### src/rtl/mul_div_if.sv
// Handshake and operand/result bundle between the execute stage and the mul/div unit.
interface mul_div_if #(
  parameter int unsigned WIDTH = 32
);
  logic             start;
  logic [1:0]       md_op;
  logic [WIDTH-1:0] op_src_1;
  logic [WIDTH-1:0] op_src_2;
  logic             hi_we;
  logic             lo_we;
  logic [WIDTH-1:0] wdata;
  logic             busy;
  logic             done;
  logic [WIDTH-1:0] hi;
  logic [WIDTH-1:0] lo;

  modport master (
    output start, md_op, op_src_1, op_src_2, hi_we, lo_we, wdata,
    input  busy, done, hi, lo
  );

  modport slave (
    input  start, md_op, op_src_1, op_src_2, hi_we, lo_we, wdata,
    output busy, done, hi, lo
  );
endinterface

### src/rtl/mul_div_unit.sv
// Iterative MIPS mult/multu/div/divu unit: one bit per cycle on magnitudes,
// sign correction in a final FIX cycle, results written to HI/LO.
module mul_div_unit #(
  parameter int unsigned WIDTH = 32
) (
  input logic      clk,
  input logic      rst,
  mul_div_if.slave bus
);

  localparam int unsigned CntW = $clog2(WIDTH);

  typedef enum logic [1:0] {StIdle, StCalc, StFix} state_e;

  state_e             r_state;
  logic [CntW-1:0]    r_cnt;
  // mult: {partial product, multiplier}; div: {remainder, dividend/quotient}
  logic [2*WIDTH-1:0] r_acc;
  logic [WIDTH-1:0]   r_m;
  logic [WIDTH-1:0]   r_orig_a;
  logic               r_is_div;
  logic               r_neg_res;
  logic               r_neg_a;
  logic               r_b_zero;
  logic [WIDTH-1:0]   r_hi;
  logic [WIDTH-1:0]   r_lo;
  logic               r_busy;
  logic               r_done;

  logic               w_signed;
  logic               w_neg1;
  logic               w_neg2;
  logic [WIDTH-1:0]   w_abs1;
  logic [WIDTH-1:0]   w_abs2;
  logic [WIDTH:0]     w_msum;
  logic [2*WIDTH-1:0] w_mul_next;
  logic [WIDTH:0]     w_shift;
  logic [WIDTH:0]     w_diff;
  logic [2*WIDTH-1:0] w_div_next;
  logic [2*WIDTH-1:0] w_prod;
  logic [WIDTH-1:0]   w_quo;
  logic [WIDTH-1:0]   w_rem;

  always_comb begin
    w_signed = ~bus.md_op[0];
    w_neg1   = w_signed & bus.op_src_1[WIDTH-1];
    w_neg2   = w_signed & bus.op_src_2[WIDTH-1];
    w_abs1   = w_neg1 ? -bus.op_src_1 : bus.op_src_1;
    w_abs2   = w_neg2 ? -bus.op_src_2 : bus.op_src_2;

    w_msum     = {1'b0, r_acc[2*WIDTH-1:WIDTH]} + (r_acc[0] ? {1'b0, r_m} : '0);
    w_mul_next = {w_msum, r_acc[WIDTH-1:1]};

    // Restoring step: a borrow out of the trial subtract means keep the shifted remainder.
    w_shift = {r_acc[2*WIDTH-1:WIDTH], r_acc[WIDTH-1]};
    w_diff  = w_shift - {1'b0, r_m};
    if (w_diff[WIDTH]) begin
      w_div_next = {w_shift[WIDTH-1:0], r_acc[WIDTH-2:0], 1'b0};
    end else begin
      w_div_next = {w_diff[WIDTH-1:0], r_acc[WIDTH-2:0], 1'b1};
    end

    w_prod = r_neg_res ? -r_acc : r_acc;
    w_quo  = r_neg_res ? -r_acc[WIDTH-1:0] : r_acc[WIDTH-1:0];
    w_rem  = r_neg_a ? -r_acc[2*WIDTH-1:WIDTH] : r_acc[2*WIDTH-1:WIDTH];
  end

  always_ff @(posedge clk or posedge rst) begin
    if (rst) begin
      r_state   <= StIdle;
      r_cnt     <= '0;
      r_acc     <= '0;
      r_m       <= '0;
      r_orig_a  <= '0;
      r_is_div  <= 1'b0;
      r_neg_res <= 1'b0;
      r_neg_a   <= 1'b0;
      r_b_zero  <= 1'b0;
      r_hi      <= '0;
      r_lo      <= '0;
      r_busy    <= 1'b0;
      r_done    <= 1'b0;
    end else begin
      r_done <= 1'b0;
      case (r_state)
        StIdle: begin
          if (bus.start) begin
            r_state   <= StCalc;
            r_busy    <= 1'b1;
            r_cnt     <= '0;
            r_is_div  <= bus.md_op[1];
            r_neg_res <= w_neg1 ^ w_neg2;
            r_neg_a   <= w_neg1;
            r_b_zero  <= (bus.op_src_2 == '0);
            r_orig_a  <= bus.op_src_1;
            if (bus.md_op[1]) begin
              r_acc <= {{WIDTH{1'b0}}, w_abs1};
              r_m   <= w_abs2;
            end else begin
              r_acc <= {{WIDTH{1'b0}}, w_abs2};
              r_m   <= w_abs1;
            end
          end else begin
            if (bus.hi_we) r_hi <= bus.wdata;
            if (bus.lo_we) r_lo <= bus.wdata;
          end
        end
        StCalc: begin
          r_acc <= r_is_div ? w_div_next : w_mul_next;
          r_cnt <= r_cnt + CntW'(1);
          if (r_cnt == CntW'(WIDTH - 1)) r_state <= StFix;
        end
        StFix: begin
          if (!r_is_div) begin
            {r_hi, r_lo} <= w_prod;
          end else if (r_b_zero) begin
            r_hi <= r_orig_a;
            r_lo <= '1;
          end else begin
            r_hi <= w_rem;
            r_lo <= w_quo;
          end
          r_busy  <= 1'b0;
          r_done  <= 1'b1;
          r_state <= StIdle;
        end
        default: r_state <= StIdle;
      endcase
    end
  end

  assign bus.busy = r_busy;
  assign bus.done = r_done;
  assign bus.hi   = r_hi;
  assign bus.lo   = r_lo;

endmodule

### src/flat_wrapper.sv
// flat-port wrapper written by rule: the top's interface ports become plain ports
module mul_div_unit_flat 
#(
  parameter int unsigned WIDTH = 32
)
  (clk, rst, bus_start, bus_md_op, bus_op_src_1, bus_op_src_2, bus_hi_we, bus_lo_we, bus_wdata, bus_busy, bus_done, bus_hi, bus_lo);
  mul_div_if #(.WIDTH(WIDTH)) bus_i ();
  input logic clk;
  input logic rst;
  input wire logic [$bits(bus_i.start)-1:0] bus_start;
  input wire logic [$bits(bus_i.md_op)-1:0] bus_md_op;
  input wire logic [$bits(bus_i.op_src_1)-1:0] bus_op_src_1;
  input wire logic [$bits(bus_i.op_src_2)-1:0] bus_op_src_2;
  input wire logic [$bits(bus_i.hi_we)-1:0] bus_hi_we;
  input wire logic [$bits(bus_i.lo_we)-1:0] bus_lo_we;
  input wire logic [$bits(bus_i.wdata)-1:0] bus_wdata;
  output wire logic [$bits(bus_i.busy)-1:0] bus_busy;
  output wire logic [$bits(bus_i.done)-1:0] bus_done;
  output wire logic [$bits(bus_i.hi)-1:0] bus_hi;
  output wire logic [$bits(bus_i.lo)-1:0] bus_lo;
  assign bus_i.start = bus_start;
  assign bus_i.md_op = bus_md_op;
  assign bus_i.op_src_1 = bus_op_src_1;
  assign bus_i.op_src_2 = bus_op_src_2;
  assign bus_i.hi_we = bus_hi_we;
  assign bus_i.lo_we = bus_lo_we;
  assign bus_i.wdata = bus_wdata;
  assign bus_busy = bus_i.busy;
  assign bus_done = bus_i.done;
  assign bus_hi = bus_i.hi;
  assign bus_lo = bus_i.lo;
  mul_div_unit #(.WIDTH(WIDTH)) u_core (.clk(clk), .rst(rst), .bus(bus_i));
endmodule
### config.mk
export PLATFORM = asap7
export DESIGN_NAME = mul_div_unit_flat
export DESIGN_NICKNAME = d
export VERILOG_FILES = /design/src/rtl/mul_div_if.sv /design/src/rtl/mul_div_unit.sv /design/src/flat_wrapper.sv
export SDC_FILE = /design/constraint.sdc
export NUM_CORES = 1
export LEC_CHECK = 0
export BUFFER_PORTS_ARGS = -buffer_cell BUFx2_ASAP7_75t_R
export CAP_MARGIN = 20
export CELL_PAD_IN_SITES_DETAIL_PLACEMENT = 0
export CELL_PAD_IN_SITES_GLOBAL_PLACEMENT = 1
export CORE_MARGIN = 1.2
export CORE_UTILIZATION = 30
export CORNER = WC
export DETAILED_ROUTE_END_ITERATION = 6
export HOLD_SLACK_MARGIN = 6.0
export PLACE_DENSITY = 0.62
export SETUP_SLACK_MARGIN = 5.0
export SYNTH_ARGS = -nofsm -noshare
export SYNTH_HDL_FRONTEND = slang
export SYNTH_SLANG_ARGS = --single-unit
### constraint.sdc
# times in ps, capacitances in fF
create_clock -name clk -period 1174 [get_ports clk]
set_clock_uncertainty 20 [all_clocks]
set_input_delay 117.4 -clock clk [delete_from_list [all_inputs] [get_ports clk]]
set_output_delay 117.4 -clock clk [all_outputs]
set_load 5 [all_outputs]
==> results of run 1 <==
-- synth_stat cells, drive strengths merged (4+ instances only) --
cell	instances
NAND2	184
OR2	83
OR3	117
OAI21	25
OR4	33
AND2	126
OA22	34
OR5	23
XOR2	31
OA211	131
NOR3	10
AND3	82
OA31	5
AOI21	30
AOI22	6
INV	178
AND5	24
OAI22	4
XNOR2	258
AO222	17
OA21	196
AOI211	6
MAJ	42
AO32	17
AO221	29
AO22	12
AND4	35
BUF	222
DFFASRHQN	205
NAND3	4
AO21	260
NOR2	122
OA222	5
-- final timing paths --
path | slack (ps) | endpoint | cells after the start
worst min register to register | 65 | u_core.bus.hi[19] | 1
worst max register to register | 234 | u_core.r_acc[36] | 11
max in group asynchronous | 866 | u_core.r_acc[17] | 3
min in group asynchronous | 27 | u_core.r_acc[61] | 2
worst max-delay path | 234 | u_core.r_acc[36] | 11
worst min-delay path | 17 | u_core.r_orig_a[4] | 2
-- layer usage --
| layer | GRT usage (%) | vias up | part of all wire, % |
|---|---|---|---|
| M2 | 24.18 | 15190 | 40 |
| M3 | 19.58 | 1754 | 47 |
| M7 | 0 | - | 0 |
| M1 | - | 9167 | - |
| M5 | 1.066 | 0 | 1.6 |
| M6 | 0 | 0 | 0 |
| M4 | 3.135 | 145 | 11 |
-- cells in the final DEF (no fill, tap or decap), types with 18 or more instances in the layout --
cell type / n
OA22x2: 34
AO21x1: 258
BUFx2: 207
AND5x1: 24
OR3x1: 117
AND4x1: 35
AND2x2: 126
TIEHIx1: 205
OR2x2: 83
INVx1: 170
OA211x2: 131
XOR2x2: 29
OR5x1: 21
OAI21x1: 25
OA21x2: 196
AND3x1: 80
AOI21x1: 30
NAND2x1: 184
MAJx2: 42
DFFASRHQNx1: 205
XNOR2x2: 240
XNOR2x1: 18
OR4x1: 30
NOR2x1: 122
AO221x1: 28
-- critical path, delay by kind of cell, from the launching register on --
kind / cells / cell delay (ps)
AND/OR/NAND/NOR: 1 / 58
AO/OA/AOI/OAI: 7 / 431
buffers and inverters: 2 / 201
XOR/XNOR: 1 / 30
flip-flops: 1 / 166
-- cell families (layout without fill, tap and decap cells) --
kind of cell	after synthesis	after routing
and+or+nand+nor	843	843
AOI/OAI and AO/OA	781	781
buffers and inverters	400	424
xor gates and xnor gates	289	289
DFF	205	205
adders and majority gates	44	44
other	1	205
-- through the flow --
step,hold slack (ps),total power [mW]
2_1_floorplan,60.67,1.691
3_3_place_gp,64.71,1.894
3_5_place_dp,65.42,1.900
4_1_cts,10.18,2.055
5_1_grt,9.980,2.136
6_report,16.80,2.066
-- where the power goes --
part | internal, mW | leakage, nW | switching [mW]
Combinational | 0.785 | 2770 | 0.694
Sequential | 0.289 | 503 | 0.142
Clock | 0.0855 | 136 | 0.0675
-- registers in the layout, summed over array words and instances, names as in the netlist --
name and count:
u_core.bus.busy 1, u_core.bus.done 1, u_core.bus.hi 32, u_core.bus.lo 32
u_core.r_acc 64, u_core.r_b_zero 1, u_core.r_cnt 5, u_core.r_is_div 1
u_core.r_m 32, u_core.r_neg_a 1, u_core.r_neg_res 1, u_core.r_orig_a 32
u_core.r_state 2
-- cell type report --
class,count,area [um^2]
inverter,178,7.975
sequential,205,77.71
clock buffer,23,6.051
tie,205,8.967
multi-input combinational,1957,215.4
fill,5047,701.2
tap,298,8.690
timing repair buffer,219,16.36
clock inverter,4,0.3937
==> metrics, run 1 <==
status=complete, no violations; dpl cell area=335.1 um^2; Hold Crit Class=in -> reg; cell repeated most along the worst path=OA21x2; simple-gate area share of the yosys netlist=24.32%; complex-gate fraction of the synthesized area=26.95%; DRT iter0 DRCs=639; CTS tree=built; Post-CTS Resized=0; pwr/cell area=6049 nW/um^2; HPWL Detailed=8096 um; post-synthesis sequential area ratio=24.47%; total of max-cap violations=0; pin count of the biggest net entering global routing=63; Routed M3 length=4992 um; hold_sp=bus_op_src_1[4]; Critical R2R Launch=u_core.r_acc[50]; WP data required=1261 ps; Synth Area per Inst=0.1239 um^2; Ant. Diodes=0; total core area=1043 um^2; DR WL M4=1157 um; routed length on M2=4217 um; Final Core Density=32.75%; Final Instance Area=341.6 um^2; grt total ovfl=0; DRC=0; crit-path cells=INVx1 > OA211x2 > AO21x1 > OA21x2 > OA21x2 > OA21x2 > AO221x2 > BUFx2 > AND2x2 > XNOR2x1 > AO222x2; adder-cell share of the synthesized area=1.864%; root buf cell=BUFx8; routed vias/inst=8.501; RSZ-0062 raised after global routing=no; crit path launch=u_core.r_acc[50]; total CTS buffers=16; IO Port Bufs=168; gpl congestion=0.6141; Hold-fix buffers, CTS=0; clock buffer depth=3; XOR/XNOR Fraction of Synth Area=14.69%; die area=1221 um^2; Clock Latency Late Sink=124 ps; post-synth top area cell=DFFASRHQNx1; Nets=2887; Initial Utilization=30.46%; Synth top area share=24.47%; Crit. End Element=register; ys async rst share=100.0%; Clock transition at path regs=23 ps; H-tree Lvls=1; IO Count=169; Finish-stage setup viols=0; crit-path max FO=28; Die Ht=34.94 um; Netlist Area Pre-Place=317.6 um^2; Relative slew margins=20.70%; Synth Register Bits=205; Pleak=3413 nW; share of cells above drive strength 1=42.14%; Final Hold Vio Count=0; area grow syn2layout=7.538%; Post-Layout Cell Count=3089; vias=26260; Die W=34.94 um; Max stage delay on crit path=166 ps; critical path's slowest cell=DFFASRHQNx1; Antenna Nets Post-Route=0; post-CTS setup repair buffer count=0; Tcrit/Tclk final=80.04%; gr usage total=9.860%; first-pass GRT wire length=14880 um; max frequency=1064 MHz; post-layout min period=939.7 ps; WL per Instance=3.410 um; TNS Setup=0 ps; Setup CP Type=reg -> reg; Rows=119; Worst Tran Pin Value=253.8 ps; CP arrival=1027 ps; placed cell count=3062; Netlist cell types=48; Synth area leaders=DFFASRHQNx1 24%, XNOR2x2 12%, AO21x1 7.1%, OA21x2 6.3%, NAND2x1 5.1%; vias in the first global route=22290; total routed wirelength=10540 um; Worst Setup Start Kind=register; DP Worst Slack=256.6 ps; final worst slack=234.3 ps; Pre-antenna DRT Iters=6; Sinks on Clock Net=205; worst vdd ir=1.874 mV; synthesis warning total=1; dominant synthesized flop cell=DFFASRHQNx1; post-synthesis cell count=2563; max-slew violation count=0; largest family of logic cells by synthesized area=compound AO/OA/AOI/OAI gates
No activity file was read; power rests on OpenSTA's default activity.
==> run 2: changes to the inputs <==
Settings changed: PLACE_DENSITY 0.62 to 0.64.
Clock period 1174 ps to 770 ps, I/O delays scaled along.
==> metrics, run 2 (synthesis results as in run 1) <==
H-tree Lvls=1 (unchanged); Worst Tran Pin Value=280.0 ps (+26.27 ps); Post-Layout Cell Count=3322 (+7.5%); critical path's slowest cell=DFFASRHQNx1; routed length on M2=4277 um (+1.4%); Most flops, register=u_core.r_acc; Sinks on Clock Net=205 (unchanged); die area=1221 um^2 (unchanged); first-pass GRT wire length=15220 um (+2.3%); Die W=34.94 um (unchanged); share of cells above drive strength 1=46.66% (+4.5 points); crit-path cells=INVx1 > AND2x2 > FAx1 > MAJx2 > OA211x2 > OA21x2 > OA211x2 > OR2x2 > AO221x2 > BUFx6f > OA211x2 > OR5x1 > AO21x1; family with the most delay on the worst path=compound AO/OA/AOI/OAI gates; gr usage total=10.05% (+0.19 points); Pleak=3699 nW (+8.4%); cell repeated most along the worst path=OA211x2; Crit. End Element=register; pin count of the biggest net entering global routing=71 (+13%); IO Port Bufs=168 (unchanged); Final Core Density=34.47% (+1.7 points); HPWL Detailed=8319 um (+2.7%); worst hold margin=13.76 ps (-3.043 ps); Max stage delay on crit path=92 ps (-74 ps); routed vias/inst=8.299 (-2.4%); total of max-cap violations=0 (unchanged); commonest non-fill, non-tap cells in the layout=424 x BUFx2, 257 x AO21x1, 240 x XNOR2x2; vias=27570 (+5.0%); Tcrit/Tclk final=98.08% (+18 points); Filler Cells Inserted=5187 (+2.8%); clock buffer depth=3 (unchanged); Final Hold Vio Count=0 (unchanged); Clock transition at path regs=26 ps (+2 ps); status=complete, no violations; pwr/cell area=8974 nW/um^2 (+48%); Hold Crit Class=in -> reg; Antenna Nets Post-Route=0 (unchanged); worst reg2reg setup slack=15 ps (-219 ps); total CTS buffers=16 (unchanged); placed cell count=3188 (+4.1%); IO Count=169 (unchanged); max-slew violation count=0 (unchanged); Ant. Diodes=0 (unchanged); WL per Instance=3.222 um (-5.5%); Die Ht=34.94 um (unchanged); WP data required=859 ps (-402 ps); count of buffer and inverter cells on the critical path=2 (unchanged); Setup CP Type=reg -> reg; root buf cell=BUFx8; area grow syn2layout=13.18%; DP Worst Slack=26.13 ps (-230.5 ps); Finish-stage setup viols=0 (unchanged); DRC=0 (unchanged); Largest register FFs=64 (unchanged); Pre-antenna DRT Iters=5 (-1); DRT iter0 DRCs=688 (+7.7%); final worst slack=14.78 ps (-219.5 ps); CP arrival=844 ps (-183 ps); vias in the first global route=23640 (+6.1%); Relative slew margins=12.49% (-8.2 points); max frequency=1324 MHz (+24%); Initial Utilization=30.46% (unchanged); Worst Setup Start Kind=register; total core area=1043 um^2 (unchanged); grt total ovfl=0 (unchanged); post-layout min period=755.2 ps (-184.5 ps); CTS tree=built; RSZ-0062 raised after global routing=yes; total routed wirelength=10700 um (+1.6%); DR WL M4=1162 um (+0.43%); commonest non-fill, non-tap cell in the layout=BUFx2; worst vdd ir=3.260 mV (+74%); gpl congestion=0.6216 (+1.2%); crit-path max FO=17 (-39%); Routed M3 length=5048 um (+1.1%); Rows=119 (unchanged); Nets=3119 (+8.0%); Clock Latency Late Sink=125 ps (about the same)
-- run 2: cell types whose count changed in the layout (fill, tap and decap cells not counted), sizes merged --
cell	delta
BUF	+233
-- run 2: per-layer routing --
| layer | up-vias | part of all wire, % | global-route usage [%] |
|---|---|---|---|
| M7 | - | 0 | 0 |
| M6 | 0 | 0 | 0 |
| M5 | 0 | 2.0 | 1.443 |
| M4 | 168 | 11 | 2.797 |
| M3 | 1897 | 47 | 19.85 |
| M2 | 15870 | 40 | 24.85 |
| M1 | 9638 | - | - |
-- run 2: path summary, 6_finish.rpt --
check / startpoint / depth (start not counted) / end
max in group asynchronous: rst / 6 / u_core.r_acc[9]
worst min register to register: u_core.r_cnt[2] / 1 / u_core.r_cnt[2]
min in group asynchronous: rst / 5 / u_core.r_acc[62]
worst max-delay path: u_core.r_m[0] / 13 / u_core.r_acc[58]
worst max register to register: u_core.r_m[0] / 13 / u_core.r_acc[58]
worst min-delay path: bus_op_src_1[30] / 3 / u_core.r_orig_a[30]
-- run 2: metrics by stage --
| step | total power [mW] | setup TNS [ps] | instance area, um^2 |
|---|---|---|---|
| 5_1_grt | 3.335 | 0 | 359.5 |
| 3_3_place_gp | 2.955 | 0 | 345.3 |
| 4_1_cts | 3.205 | 0 | 359.0 |
| 6_report | 3.226 | 0 | 359.5 |
| 3_5_place_dp | 2.965 | 0 | 345.3 |
| 2_1_floorplan | 2.588 | -229.1 | 327.4 |
-- run 2: worst register-to-register path, stage by stage (launching register included) --
cell	delay [ps]
DFFASRHQNx1	92
INVx1	29
AND2x2	39
FAx1	35
MAJx2	56
OA211x2	55
OA21x2	51
OA211x2	59
OR2x2	38
AO221x2	61
BUFx6f	42
OA211x2	70
OR5x1	60
AO21x1	33
-- run 2: power breakdown --
| group | total (mW) | switching [mW] | internal (mW) |
|---|---|---|---|
| combinational | 2.41 | 1.16 | 1.26 |
| sequential | 0.582 | 0.141 | 0.441 |
| clock | 0.229 | 0.102 | 0.128 |
| total | 3.23 | 1.40 | 1.82 |
-- run 2: repair_timing --
item	in CTS	in global routing
endpoints found under the setup margin	0	15
setup buffers	0	2
hold endpoints to repair	142	3
hold buffers	101	3
resized for setup	0	5
-- run 2: final cells by class --
cell class	instances	area [um^2]	share of cell area [%]
multi-input cells	1957	215.6	59.96
inverters	178	8.004	2.227
flip-flops and latches	205	77.71	21.62
tie cells	205	8.967	2.494
clock buffers	24	5.992	1.667
well taps	298	8.690	2.417
repair buffers	451	34.25	9.527
clock inverters	4	0.3208	0.08923
